==> src/rtl/display_buf.sv <==
// Display output buffer: CPU-written 7-bit characters are queued in a FIFO and
// drained one at a time to a UART transmitter over a start/done handshake.
// Optional LF -> CR,LF expansion is enabled by defining DISPLAY_BUF_CRLF_EXPAND_EN.
module display_buf #(
  parameter int DEPTH  = 16,
  parameter int ADDR_W = 4
) (
  input  logic       clk,
  input  logic       reset,
  input  logic       DSP_write_en,
  input  logic [6:0] DSP_data,
  input  logic       DSP_clear,
  output logic       DSP_status,
  output logic       buf_full,
  output logic       buf_empty,
  output logic       overflow,
  output logic [7:0] tx_data,
  output logic       tx_start,
  input  logic       tx_busy,
  input  logic       tx_done
);

  localparam logic IDLE = 1'b0;
  localparam logic WAIT = 1'b1;
  localparam logic [ADDR_W:0] FULL_COUNT = (ADDR_W + 1)'(DEPTH);

  logic [6:0]        mem [DEPTH];
  logic [ADDR_W-1:0] wr_ptr;
  logic [ADDR_W-1:0] rd_ptr;
  logic [ADDR_W:0]   count;
  logic              state;
  logic [6:0]        head;
  logic              wr_accept;
  logic              send;
  logic              pop;
  logic [7:0]        send_byte;

`ifdef DISPLAY_BUF_CRLF_EXPAND_EN
  logic crlf_pending;
  logic expand;
`endif

  assign buf_full   = (count == FULL_COUNT);
  assign buf_empty  = (count == '0);
  assign DSP_status = !buf_full;
  assign head       = mem[rd_ptr];

  // NOTE: every signal assigned in always_comb gets a default first, so no path can infer a latch.
  always_comb begin
    wr_accept = DSP_write_en && !buf_full;
    send      = (state == IDLE) && !buf_empty && !tx_busy;
    pop       = send;
    send_byte = {1'b0, head};
`ifdef DISPLAY_BUF_CRLF_EXPAND_EN
    expand = (head == 7'h0A) && !crlf_pending;
    if (expand) begin
      pop       = 1'b0;
      send_byte = 8'h0D;
    end
`endif
  end

  // NOTE: the character storage has no reset; pointers and count alone define which entries are valid.
  always_ff @(posedge clk) begin
    if (!reset && !DSP_clear && wr_accept) begin
      mem[wr_ptr] <= DSP_data;
    end
  end

  // NOTE: sequential state uses non-blocking assignments so every register samples pre-edge values.
  always_ff @(posedge clk) begin
    if (reset) begin
      wr_ptr   <= '0;
      rd_ptr   <= '0;
      count    <= '0;
      state    <= IDLE;
      tx_start <= 1'b0;
      overflow <= 1'b0;
      tx_data  <= '0;
`ifdef DISPLAY_BUF_CRLF_EXPAND_EN
      crlf_pending <= 1'b0;
`endif
    end else if (DSP_clear) begin
      // tx_data deliberately keeps the last byte handed to the transmitter
      wr_ptr   <= '0;
      rd_ptr   <= '0;
      count    <= '0;
      state    <= IDLE;
      tx_start <= 1'b0;
      overflow <= 1'b0;
`ifdef DISPLAY_BUF_CRLF_EXPAND_EN
      crlf_pending <= 1'b0;
`endif
    end else begin
      if (wr_accept) begin
        wr_ptr <= wr_ptr + ADDR_W'(1);
      end else if (DSP_write_en) begin
        overflow <= 1'b1;
      end

      if (pop) begin
        rd_ptr <= rd_ptr + ADDR_W'(1);
      end

      case ({wr_accept, pop})
        2'b10:   count <= count + 1'b1;
        2'b01:   count <= count - 1'b1;
        default: count <= count;
      endcase

      case (state)
        IDLE: begin
          if (send) begin
            tx_data  <= send_byte;
            tx_start <= 1'b1;
            state    <= WAIT;
`ifdef DISPLAY_BUF_CRLF_EXPAND_EN
            crlf_pending <= expand;
`endif
          end else begin
            tx_start <= 1'b0;
          end
        end
        default: begin
          tx_start <= 1'b0;
          if (tx_done) begin
            state <= IDLE;
          end
        end
      endcase
    end
  end

endmodule

==> config.mk <==
export PLATFORM = ihp-sg13g2
export DESIGN_NAME = display_buf
export DESIGN_NICKNAME = d
export VERILOG_FILES = /design/src/rtl/display_buf.sv
export SDC_FILE = /design/constraint.sdc
export NUM_CORES = 1
export LEC_CHECK = 0
export ABC_AREA = 0
export BUFFER_PORTS_ARGS = -buffer_cell sg13g2_buf_2
export CAP_MARGIN = 10
export CORE_ASPECT_RATIO = 1.1
export CORE_MARGIN = 20
export CORE_UTILIZATION = 50
export CTS_BUF_LIST = sg13g2_buf_4 sg13g2_buf_8 sg13g2_buf_16
export DETAILED_ROUTE_END_ITERATION = 7
export PLACE_DENSITY = 0.72
export SLEW_MARGIN = 20
export SYNTH_ARGS = -nofsm -noshare
export SYNTH_HDL_FRONTEND = slang
export SYNTH_SLANG_ARGS = --single-unit
==> constraint.sdc <==
create_clock -name clk -period 1.3 [get_ports clk]
set_input_delay 0 -clock clk [delete_from_list [all_inputs] [get_ports clk]]
set_output_delay 0 -clock clk [all_outputs]
set_load 0.01 [all_outputs]
==> Word-level counts from Yosys, hierarchy flattened <==
Memories as Yosys holds them, arrays and structs flattened. A register that Yosys moved wholly into a read port is not among the register bits.
Index checks and enable logic that the tools add are counted.
{ "word_totals": {"register_bits": 16, "ram_bits": 112, "input_bits": 13, "output_inout_bits": 13, "word_cells": 39, "mem_count": 1} }
{ "mem_list": {"columns": ["memory", "depth", "word_bits", "rd", "rd_ports_with_merged_regs", "wr", "line_no", "text"], "rows": [
  ["mem", 16, 7, 1, 1, 1, "27", "logic [6:0] mem [DEPTH];"]
]} }
{ "classes": {"add_sub_neg": 4, "eq_ne": 3, "n_mux": 6, "bitwise_logic": 3, "reduce_logical": 16} }
{ "op_table": {"columns": ["operator", "n"], "rows": [
  ["case mux 5 bit (2 select lines)", 1],
  ["adder 4 x 1 -> 4 bit (second input constant)", 2],
  ["adder 5 x 1 -> 5 bit (second input constant)", 1],
  ["== test 5 bit (second input constant)", 1],
  ["logical AND 1 bit", 5],
  ["zero test 1 bit", 5],
  ["zero test 5 bit", 1],
  ["two-way mux 1 bit", 5],
  ["subtractor 5 x 1 -> 5 bit (second input constant)", 1],
  ["inverter 1 bit", 3],
  ["AND reduction 3 bit", 1],
  ["OR reduction 3 bit", 1],
  ["== test 2 x 1 -> 1 bit (second input constant)", 1],
  ["== test 2 bit (second input constant)", 1],
  ["AND reduction 2 bit", 1],
  ["nonzero test 2 bit", 1],
  ["OR reduction 2 bit", 1]
]} }

==> Depth between registers and ports, before layout <==
Gate-level depths: netlist of the first run.
{ "depth": {"word_depth": 6, "mapped_depth": 9, "ltp_nobuf": 5} }

==> Least setup slack after synthesis of the first run <==
No wires, ideal clock.
{ "synth_timing": {"path_kind": "reg-to-reg", "from": "reg count[0]", "to": "mem mem[2][0]", "setup_ns": 0.122, "arrival_time_ns": 1.142, "required_ns": 1.178, "path_slack_ns": 0.035, "stages_incl_launch_ff": 10, "path_buffers": 4, "period_less_slack_ns": 1.265, "path_cell_list": "dfrbpq_1 > buf_8 > or4_1 > buf_8 > o21ai_1 > buf_4 > nor4_2 > nor2b_2 > buf_8 > mux2_1"} }
{ "synth_between": {"elab_chain_len": 6} }
{ "synth_rtl": {"columns": ["element", "line_no", "text"], "rows": [
  ["from (decl)", "30", "logic [ADDR_W:0] count;"],
  ["from (signal assigned)", "106", "2'b10: count <= count + 1'b1;"],
  ["from (signal assigned)", "107", "2'b01: count <= count - 1'b1;"],
  ["from (signal assigned)", "108", "default: count <= count;"],
  ["== test 5 bit", "43", "assign buf_full = (count == FULL_COUNT);"],
  ["zero test 1 bit", "50", "wr_accept = DSP_write_en && !buf_full;"],
  ["logical AND 1 bit", "50", null],
  ["logical AND 1 bit", "65", "if (!reset && !DSP_clear && wr_accept) begin"],
  ["two-way mux 1 bit", "65", null],
  ["two-way mux 1 bit (not written as such)", "66", "mem[wr_ptr] <= DSP_data;"],
  ["to (decl)", "27", null]
]} }
Every way passes these cells.

==> Final worst setup path of the first run <==
{ "layout_timing": {"from": "reg count[3]", "to": "mem mem[10][3]"} }
The elaborated chain is that of the path after synthesis.

==> run metrics, run 1 <==
gp weighted congestion 0.473; DR pass1 iterations 4; slowest CP cell dfrbpq_1; Die Ht 201 um; period utilisation layout 101%; Slew Viols, Final 0; initial DRC count 156; multi-input logic area 4520 um2; Crit. End Element flip-flop; sequential cell area 6610 um2; final count of negative-setup-slack endpoints 7; Worst EP required 1.54 ns; Tmin final 1.31 ns; initial antenna violation count 0; routed length per placed instance 28.2 um; vias in the first global route 4334; CTS tree done; Crit Reg-Reg Startpoint count[3]; Worst Setup Start Kind flip-flop; Via density 5.78; synth unique cells 34; IO buf count 24; critical path type flip-flop to flip-flop; Syn Area/Cell 25.2 um2; Post-Synthesis Cells 465; setup repair after global routing missed its margin true; dominant cells by area after synthesis dfrbpq_1, mux2_1, mux4_1; largest net degree at the start of global routing 17; post-layout util 66.0%; failing checks max-fanout violations, negative setup slack; final net count 711; Layout Skew 0.0112 ns; sequential area share after synthesis 56.4%; worst slew margin relative to its limit 80.1%; number of well taps 0; max-fanout violation count 1; post-synth top area cell dfrbpq_1; CTS Buf Count 49; critical path's top delay family simple AND/OR/NAND/NOR gates; Placed Cells 631; gr ovfl total 0; DPL Wire Length 14000 um; first-pass GRT wire length 30600 um; DRT Wirelength 19800 um; final worst slack -0.0141 ns; FILL cells 1005; Power Density 768 nW/um2; Hold WC Path Type input pin to flip-flop; Die W 186 um; crit-path cells or4_1 > o21ai_1 > buf_8 > buf_1 > nor3_2 > nor2b_2 > buf_8 > mux2_1; Bufs and invs on worst path 3; share of layout cells above drive strength 1 16.4%; Sink Count 135; clk root buf buf_8; Max Fclk 0.761 GHz; Post-route DRC 0; Synth top area share 56.4%; Via Count 4066; num rows 41; most frequent cells after synthesis dfrbpq_1, mux2_1, mux4_1, nand2_1, buf_1; # IOs 26; launch point of the worst path count[3]; CP max FO 7; Area Overhead vs Synth 26.9%; later-pin clock latency in the skew report 0.37 ns; Final Hold Viols 0; Pleak 0.594 uW; most frequent CP cell buf_8; starting density of the core 52.0%; # diodes 0; full die area 37300 um2; worst vdd ir 0.00661 V; Syn Std Cell Area 11700 um2; core region area 22500 um2; yosys warns 1; most frequent cell after synthesis dfrbpq_1; Final ANT Viol Nets 0; CP peak stage delay 0.18 ns; min-delay src DSP_data[2]; CTS clk-pin slew, worst paths 0.03 ns; Primary FF master, synth dfrbpq_1; Max Cap Viol 0; All-Layer GR Usage 7.41%; Least-Margin Pin Slew 0.499 ns; H-tree Lvls 5; fin cells 703; worst endpoint data arrival time 1.56 ns; synthesized flop and latch total 135; clock buffer depth 3; outcome finished, violations left
==> worst paths after layout <==
path                endpoint  slack [ns]  cells past startpoint
hold reg to reg     overflow        0.28                      2
setup reg to reg  mem[10][3]       -0.01                      8
hold / removal     mem[9][2]       0.009                      3
setup / recovery  mem[10][3]       -0.01                      8
==> cell usage in the layout, fill, tap and decap left out, types with 9 or more instances in the layout <==
| master | netlist | layout |
|---|---|---|
| a22oi_1 | 9 | 9 |
| buf_2 | 9 | 32 |
| inv_1 | 6 | 12 |
| mux2_1 | 128 | 128 |
| tiehi | 1 | 135 |
| nor2_1 | 19 | 19 |
| dlygate4sd3_1 | 0 | 11 |
| buf_1 | 27 | 37 |
| mux4_1 | 28 | 28 |
| buf_16 | 0 | 16 |
| nand2_1 | 28 | 25 |
| dfrbpq_1 | 135 | 135 |
| buf_8 | 6 | 50 |
==> cells by family (layout without fill, tap and decap cells) <==
logic type	Yosys count	after routing	share of synthesized area [%]
AOI/OAI and AO/OA	20	20	1.86
DFF	135	135	56.4
xor gates and xnor gates	10	10	1.24
buffers and inverters	58	162	5.09
muxes	156	156	28.9
and+or+nand+nor	84	84	6.33
other	2	136	0.124
==> flip-flops by register name, summed over array words and instances, names as in the netlist <==
register,cells
mem,112
tx_data,7
count,5
rd_ptr,4
wr_ptr,4
overflow,1
state,1
tx_start,1
==> metrics by stage <==
stage / setup TNS (ns) / power (uW) / hold WS (ns) / worst slack, ns / instance area [um2]
2_1_floorplan: 0 / 6170 / 0.118 / 0.0354 / 12700
6_report: -0.0811 / 11400 / 0.00909 / -0.0141 / 14900
4_1_cts: 0 / 11500 / 0.00183 / 0.00225 / 14800
5_1_grt: -7.86 / 11700 / 0.00983 / -0.120 / 14900
3_3_place_gp: -0.0763 / 6260 / 0.212 / -0.0118 / 13100
3_5_place_dp: -0.621 / 6270 / 0.212 / -0.0836 / 13100
==> metal layers <==
metal	routed length [um]	GRT usage, %	vias to the layer above	share of wire, %
Metal3	8450	11.2	57	43
Metal2	11100	19.3	1882	56
Metal5	0	0	-	0
Metal4	315	0.0727	0	1.6
Metal1	-	-	2127	-
==> repair_timing <==
action	CTS	global route
gates resized for setup	4	6
setup buffers	3	2
pin swaps	3	4
hold buffers	11	0
setup endpoints to repair	20	121
endpoints found under the hold margin	51	0
gates cloned	0	0
==> cell type report <==
class / instances / area share (%)
Sequential cell: 135 / 44.5
Multi-Input combinational cell: 270 / 30.4
Clock buffer: 49 / 10.1
Timing Repair Buffer: 100 / 7.95
Tie cell: 136 / 6.63
Clock inverter: 7 / 0.256
Inverter: 6 / 0.232
==> power breakdown <==
group	internal, uW	switching, uW	total, uW
sequential	5790	45.1	5830
combinational	225	203	428
clock	3660	1510	5170
==> worst min-delay path: stages <==
cell and delay (ns):
buf_2 0.06, buf_1 0.14, mux2_1 0.14
(Power assumes the default switching activity.)
==> run 2: changes to the inputs <==
Settings changed: GPL_TIMING_DRIVEN from default to 0.
==> run metrics, run 2 (synthesis results as in run 1) <==
Post-route DRC 0 (unchanged); CP max FO 7 (unchanged); num rows 41 (unchanged); Final Hold Viols 0 (unchanged); Power Density 756 nW/um2 (-1.6%); Area Overhead vs Synth 29.3%; DRT Wirelength 22300 um (+12%); H-tree Lvls 5 (unchanged); wire length on Metal2 12300 um (+11%); Die Ht 201 um (unchanged); GR Util Metal2 21.2% (+1.9 points); vias in the first global route 4534 (+4.6%); largest net degree at the start of global routing 17 (unchanged); initial DRC count 180 (+15%); Tmin final 1.39 ns (+0.0749 ns); sequential cell area 6620 um2 (+0.14%); max-fanout violation count 1 (unchanged); Place WS -0.364 ns (-0.280 ns); gp weighted congestion 0.471 (-0.34%); Via density 5.83 (+0.85%); gr ovfl total 0 (unchanged); full die area 37300 um2 (unchanged); Metal4 Use GR 0.448% (+0.38 points); FILL cells 987 (-1.8%); hold slack 0.201 ns (+0.192 ns); final worst slack -0.0890 ns (-0.0749 ns); Hold WC Path Type input pin to flip-flop; Worst EP required 1.54 ns (about the same); outcome finished, violations left; Slew Viols, Final 0 (unchanged); DR pass1 iterations 4 (unchanged); # diodes 0 (unchanged); Metal3 Track Usage GR 12.5% (+1.3 points); setup repair after global routing missed its margin true; CTS clk-pin slew, worst paths 0.02 ns (about the same); r2r setup slk -0.09 ns (-0.07 ns); Max Cap Viol 0 (unchanged); final net count 732 (+3.0%); post-route cell area 15200 um2 (+1.9%); Layout Skew 0.0197 ns (+0.00846 ns); CTS tree done; number of well taps 0 (unchanged); Final ANT Viol Nets 0 (unchanged); clock buffer depth 3 (unchanged); Least-Margin Pin Slew 0.300 ns (-0.199 ns); Most flops, register mem; multi-input logic area 4580 um2 (+1.3%); starting density of the core 52.0% (unchanged); Post-DP Area 13000 um2 (-0.72%); initial antenna violation count 0 (unchanged); Worst Setup Start Kind flip-flop; Max Fclk 0.720 GHz (-5.4%); most common cell after layout, fill and taps aside tiehi; first-pass GRT wire length 33300 um (+8.8%); later-pin clock latency in the skew report 0.37 ns (about the same); Sink Count 135 (unchanged); period utilisation layout 107% (+5.8 points); # IOs 26 (unchanged); clk root buf buf_8; Die W 186 um (unchanged); Setup TNS -1.21 ns (-1.13 ns); Pleak 0.581 uW (-2.3%); max reg flops 112 (unchanged); worst endpoint data arrival time 1.62 ns (+0.06 ns); routed length per placed instance 30.8 um (+9.2%); IO buf count 17 (-29%); Crit. End Element flip-flop; core region area 22500 um2 (unchanged); Placed Cells 633 (+0.32%); Metal4 routed WL 834 um (+160%); Via Count 4223 (+3.9%); share of layout cells above drive strength 1 18.4% (+2.0 points); CTS Buf Count 49 (unchanged); failing checks max-fanout violations, negative setup slack; Metal3 WL 9200 um (+9.0%); GR peak layer Metal2; largest registers mem: 112 flops, tx_data: 7 flops, count: 5 flops; fin cells 724 (+3.0%); All-Layer GR Usage 8.26% (+0.85 points); critical path type flip-flop to flip-flop; worst vdd ir 0.0113 V (+71%); most frequent cells in the layout tiehi, dfrbpq_1, mux2_1, buf_1, buf_8; final count of negative-setup-slack endpoints 29 (+22); worst slew margin relative to its limit 88.0% (+7.9 points); DPL Wire Length 15100 um (+7.6%)
run 2: area by class of cell:
class,instances,area share [%]
plain buffers,47,4.02
clock buffers,49,9.92
clock inverters,7,0.251
inverters,6,0.227
multi-input cells,270,30.2
flip-flops and latches,135,43.7
tie cells,136,6.51
repair buffers,74,5.17
run 2: per-stage QoR:
step / utilization (%) / total power [uW]
2_1_floorplan: - / 6170
3_3_place_gp: 57.0 / 6250
3_5_place_dp: 57.5 / 6280
4_1_cts: 66.8 / 11500
5_1_grt: 67.2 / 11700
6_report: 67.2 / 11500
run 2: critical path, cell delays in order (launching register included):
cell and delay (ns):
dfrbpq_1 0.17, buf_1 0.13, inv_2 0.07, o21ai_1 0.07, buf_4 0.09, buf_8 0.08, nor4_2 0.19, nor2b_2 0.17
buf_8 0.12, mux2_1 0.17
run 2: what timing repair did:
item | 4_1_cts | 5_1_grt
resized for setup | 41 | 16
pin swaps | 11 | 17
endpoints found under the setup margin | 125 | 131
setup buffers | 16 | 11
hold endpoints to repair | 54 | 0
hold buffers | 13 | 0
run 2: layer usage:
layer | vias up | share of wire (%)
Metal4 | 3 | 3.7
Metal5 | - | 0.072
Metal2 | 1939 | 55
Metal3 | 104 | 41
Metal1 | 2177 | -
run 2: path summary, 6_finish.rpt:
kind,from,endpoint,cells after the start
max,count[4],mem[2][0],9
min,tx_done,state,4
max reg2reg,count[4],mem[2][0],9
min reg2reg,overflow,overflow,2
run 2: power breakdown:
group          internal (uW)  switching (uW)
Clock                   3660            1510
Combinational            242             211
Sequential              5790            46.6
==> run 3: changes to the inputs <==
Settings changed: PLACE_DENSITY 0.72 to 0.69.
Clock period 1.3 ns to 1.6 ns, I/O delays scaled along.
==> run metrics, run 3 (synthesis results as in run 1) <==
starting density of the core 52.0% (unchanged); DRT Wirelength 21600 um (-3.4%); CTS clk-pin slew, worst paths 0.02 ns (about the same); CP peak stage delay 0.22 ns (+0.03 ns); worst endpoint data arrival time 1.78 ns (+0.16 ns); outcome finished, violations left; IO buf count 17 (unchanged); initial DRC count 179 (-0.56%); All-Layer GR Usage 8.07% (-0.19 points); final count of negative-setup-slack endpoints 0 (-100%); Hold WC Path Type input pin to flip-flop; Worst EP required 1.84 ns (+0.30 ns); failing checks max-fanout violations; Power Density 629 nW/um2 (-17%); Hold Path Depth 4 (unchanged); crit-path cells buf_8 > or4_1 > buf_8 > o21ai_1 > buf_4 > buf_8 > nor4_2 > buf_2 > nand2_1 > buf_4 > mux2_1; Clk network pwr share 45.4% (+0.3 points); Max Cap Viol 0 (unchanged); # IOs 26 (unchanged); Comb pwr share 3.9% (about the same); worst vdd ir 0.00497 V (-56%); critical path type flip-flop to flip-flop; Die Ht 201 um (unchanged); Area Overhead vs Synth 26.5%; slowest CP cell or4_1; Final Hold Viols 0 (unchanged); gp weighted congestion 0.469 (-0.49%); Max Fclk 0.651 GHz (-9.6%); routed length per placed instance 30.5 um (-0.95%); Most flops, register mem; R2R depth 11 (+2); Place WS -0.0649 ns (+0.299 ns); full die area 37300 um2 (unchanged); number of well taps 0 (unchanged); Pleak 0.596 uW (+2.6%); final net count 714 (-2.5%); max-fanout violation count 1 (unchanged); Reg power frac 50.7% (-0.2 points); gr ovfl total 0 (unchanged); CTS tree done; Post-route DRC 0 (unchanged); switch share 15.7% (+0.25 points); Least-Margin Pin Slew 0.385 ns (+0.0847 ns); initial antenna violation count 0 (unchanged); Layout Skew 0.00629 ns (-0.0134 ns); period utilisation layout 96.0% (-11 points); Via Count 4084 (-3.3%); Crit. End Element flip-flop; Sink Count 135 (unchanged); most frequent CP cell buf_8; Via density 5.78 (-0.83%); CTS Buf Count 49 (unchanged); Slew Viols, Final 0 (unchanged); Final ANT Viol Nets 0 (unchanged); clk root buf buf_8; CP max FO 8 (+1); most frequent cells in the layout tiehi, dfrbpq_1, mux2_1, buf_8, buf_1; total power 9330 uW (-19%); Tmin final 1.54 ns (+0.147 ns); Internal 7870 uW (-19%); Post-DP Area 13000 um2 (unchanged); # diodes 0 (unchanged); sw power 1460 uW (-17%); final worst slack 0.0640 ns (+0.153 ns); num rows 41 (unchanged); Worst Setup Start Kind flip-flop; post-route cell area 14800 um2 (-2.2%); largest registers mem: 112 flops, tx_data: 7 flops, count: 5 flops; H-tree Lvls 5 (unchanged); largest net degree at the start of global routing 17 (unchanged); worst slew margin relative to its limit 84.7% (-3.4 points); later-pin clock latency in the skew report 0.37 ns (about the same); core region area 22500 um2 (unchanged); share of layout cells above drive strength 1 15.4% (-2.9 points); vias in the first global route 4471 (-1.4%); max reg flops 112 (unchanged); first-pass GRT wire length 32500 um (-2.4%); Die W 186 um (unchanged); clock buffer depth 3 (unchanged); DPL Wire Length 15100 um (-0.10%); DR pass1 iterations 4 (unchanged); most common cell after layout, fill and taps aside tiehi
run 3: path summary, 6_finish.rpt:
check | start | endpoint | slack (ns)
max | count[1] | mem[1][1] | 0.06
min | DSP_write_en | overflow | 0.23
max reg2reg | count[1] | mem[1][1] | 0.06
min reg2reg | overflow | overflow | 0.28
run 3: stage by stage:
stage               setup TNS, ns  cells  util, %  hold slack (ns)
finish                          0    706     65.8            0.231
global route               -0.571    706     65.8            0.237
CTS                             0    703     65.5            0.223
detailed placement         -0.260    633     57.5            0.211
global placement          -0.0314    616     57.0            0.205
floorplan                       0    599        -            0.118
run 3: repair_timing:
action | CTS | global route
endpoints found under the setup margin | 37 | 63
cloned | 0 | 0
endpoints found under the hold margin | 54 | 0
pin swaps | 1 | 4
setup buffers | 0 | 3
gates resized for setup | 5 | 7
hold buffers | 14 | 0
run 3: power groups by stage:
stage | Sequential (uW) | Clock [uW] | Combinational, uW
CTS | 4730 | 4250 | 363
floorplan | 4760 | 0 | 257
detailed placement | 4770 | 0 | 339
global route | 4740 | 4420 | 405
finish | 4730 | 4230 | 367
global placement | 4770 | 0 | 324
run 3: cell type report:
class | instances | area, um2
repair buffers | 51 | 555
inverters | 6 | 32.7
flip-flops and latches | 135 | 6620
fillers | 1022 | 7720
plain buffers | 52 | 582
multi-input cells | 270 | 4510
clock inverters | 7 | 38.1
clock buffers | 49 | 1500
tie cells | 136 | 987
run 3: per-layer routing:
metal / wire, um / track usage, % / share of wire (%)
Metal5: 0 / 0 / 0
Metal3: 9730 / 13.1 / 45
Metal4: 380 / 0.170 / 1.8
Metal2: 11400 / 19.7 / 53
run 3: worst max-delay path, delay by kind of cell, from the launching register on:
family                 cells  cell delay, ns
muxes                      1            0.18
AOI/OAI and AO/OA          1            0.11
and+or+nand+nor            3            0.31
buffers and inverters      6            0.63
DFF                        1            0.18
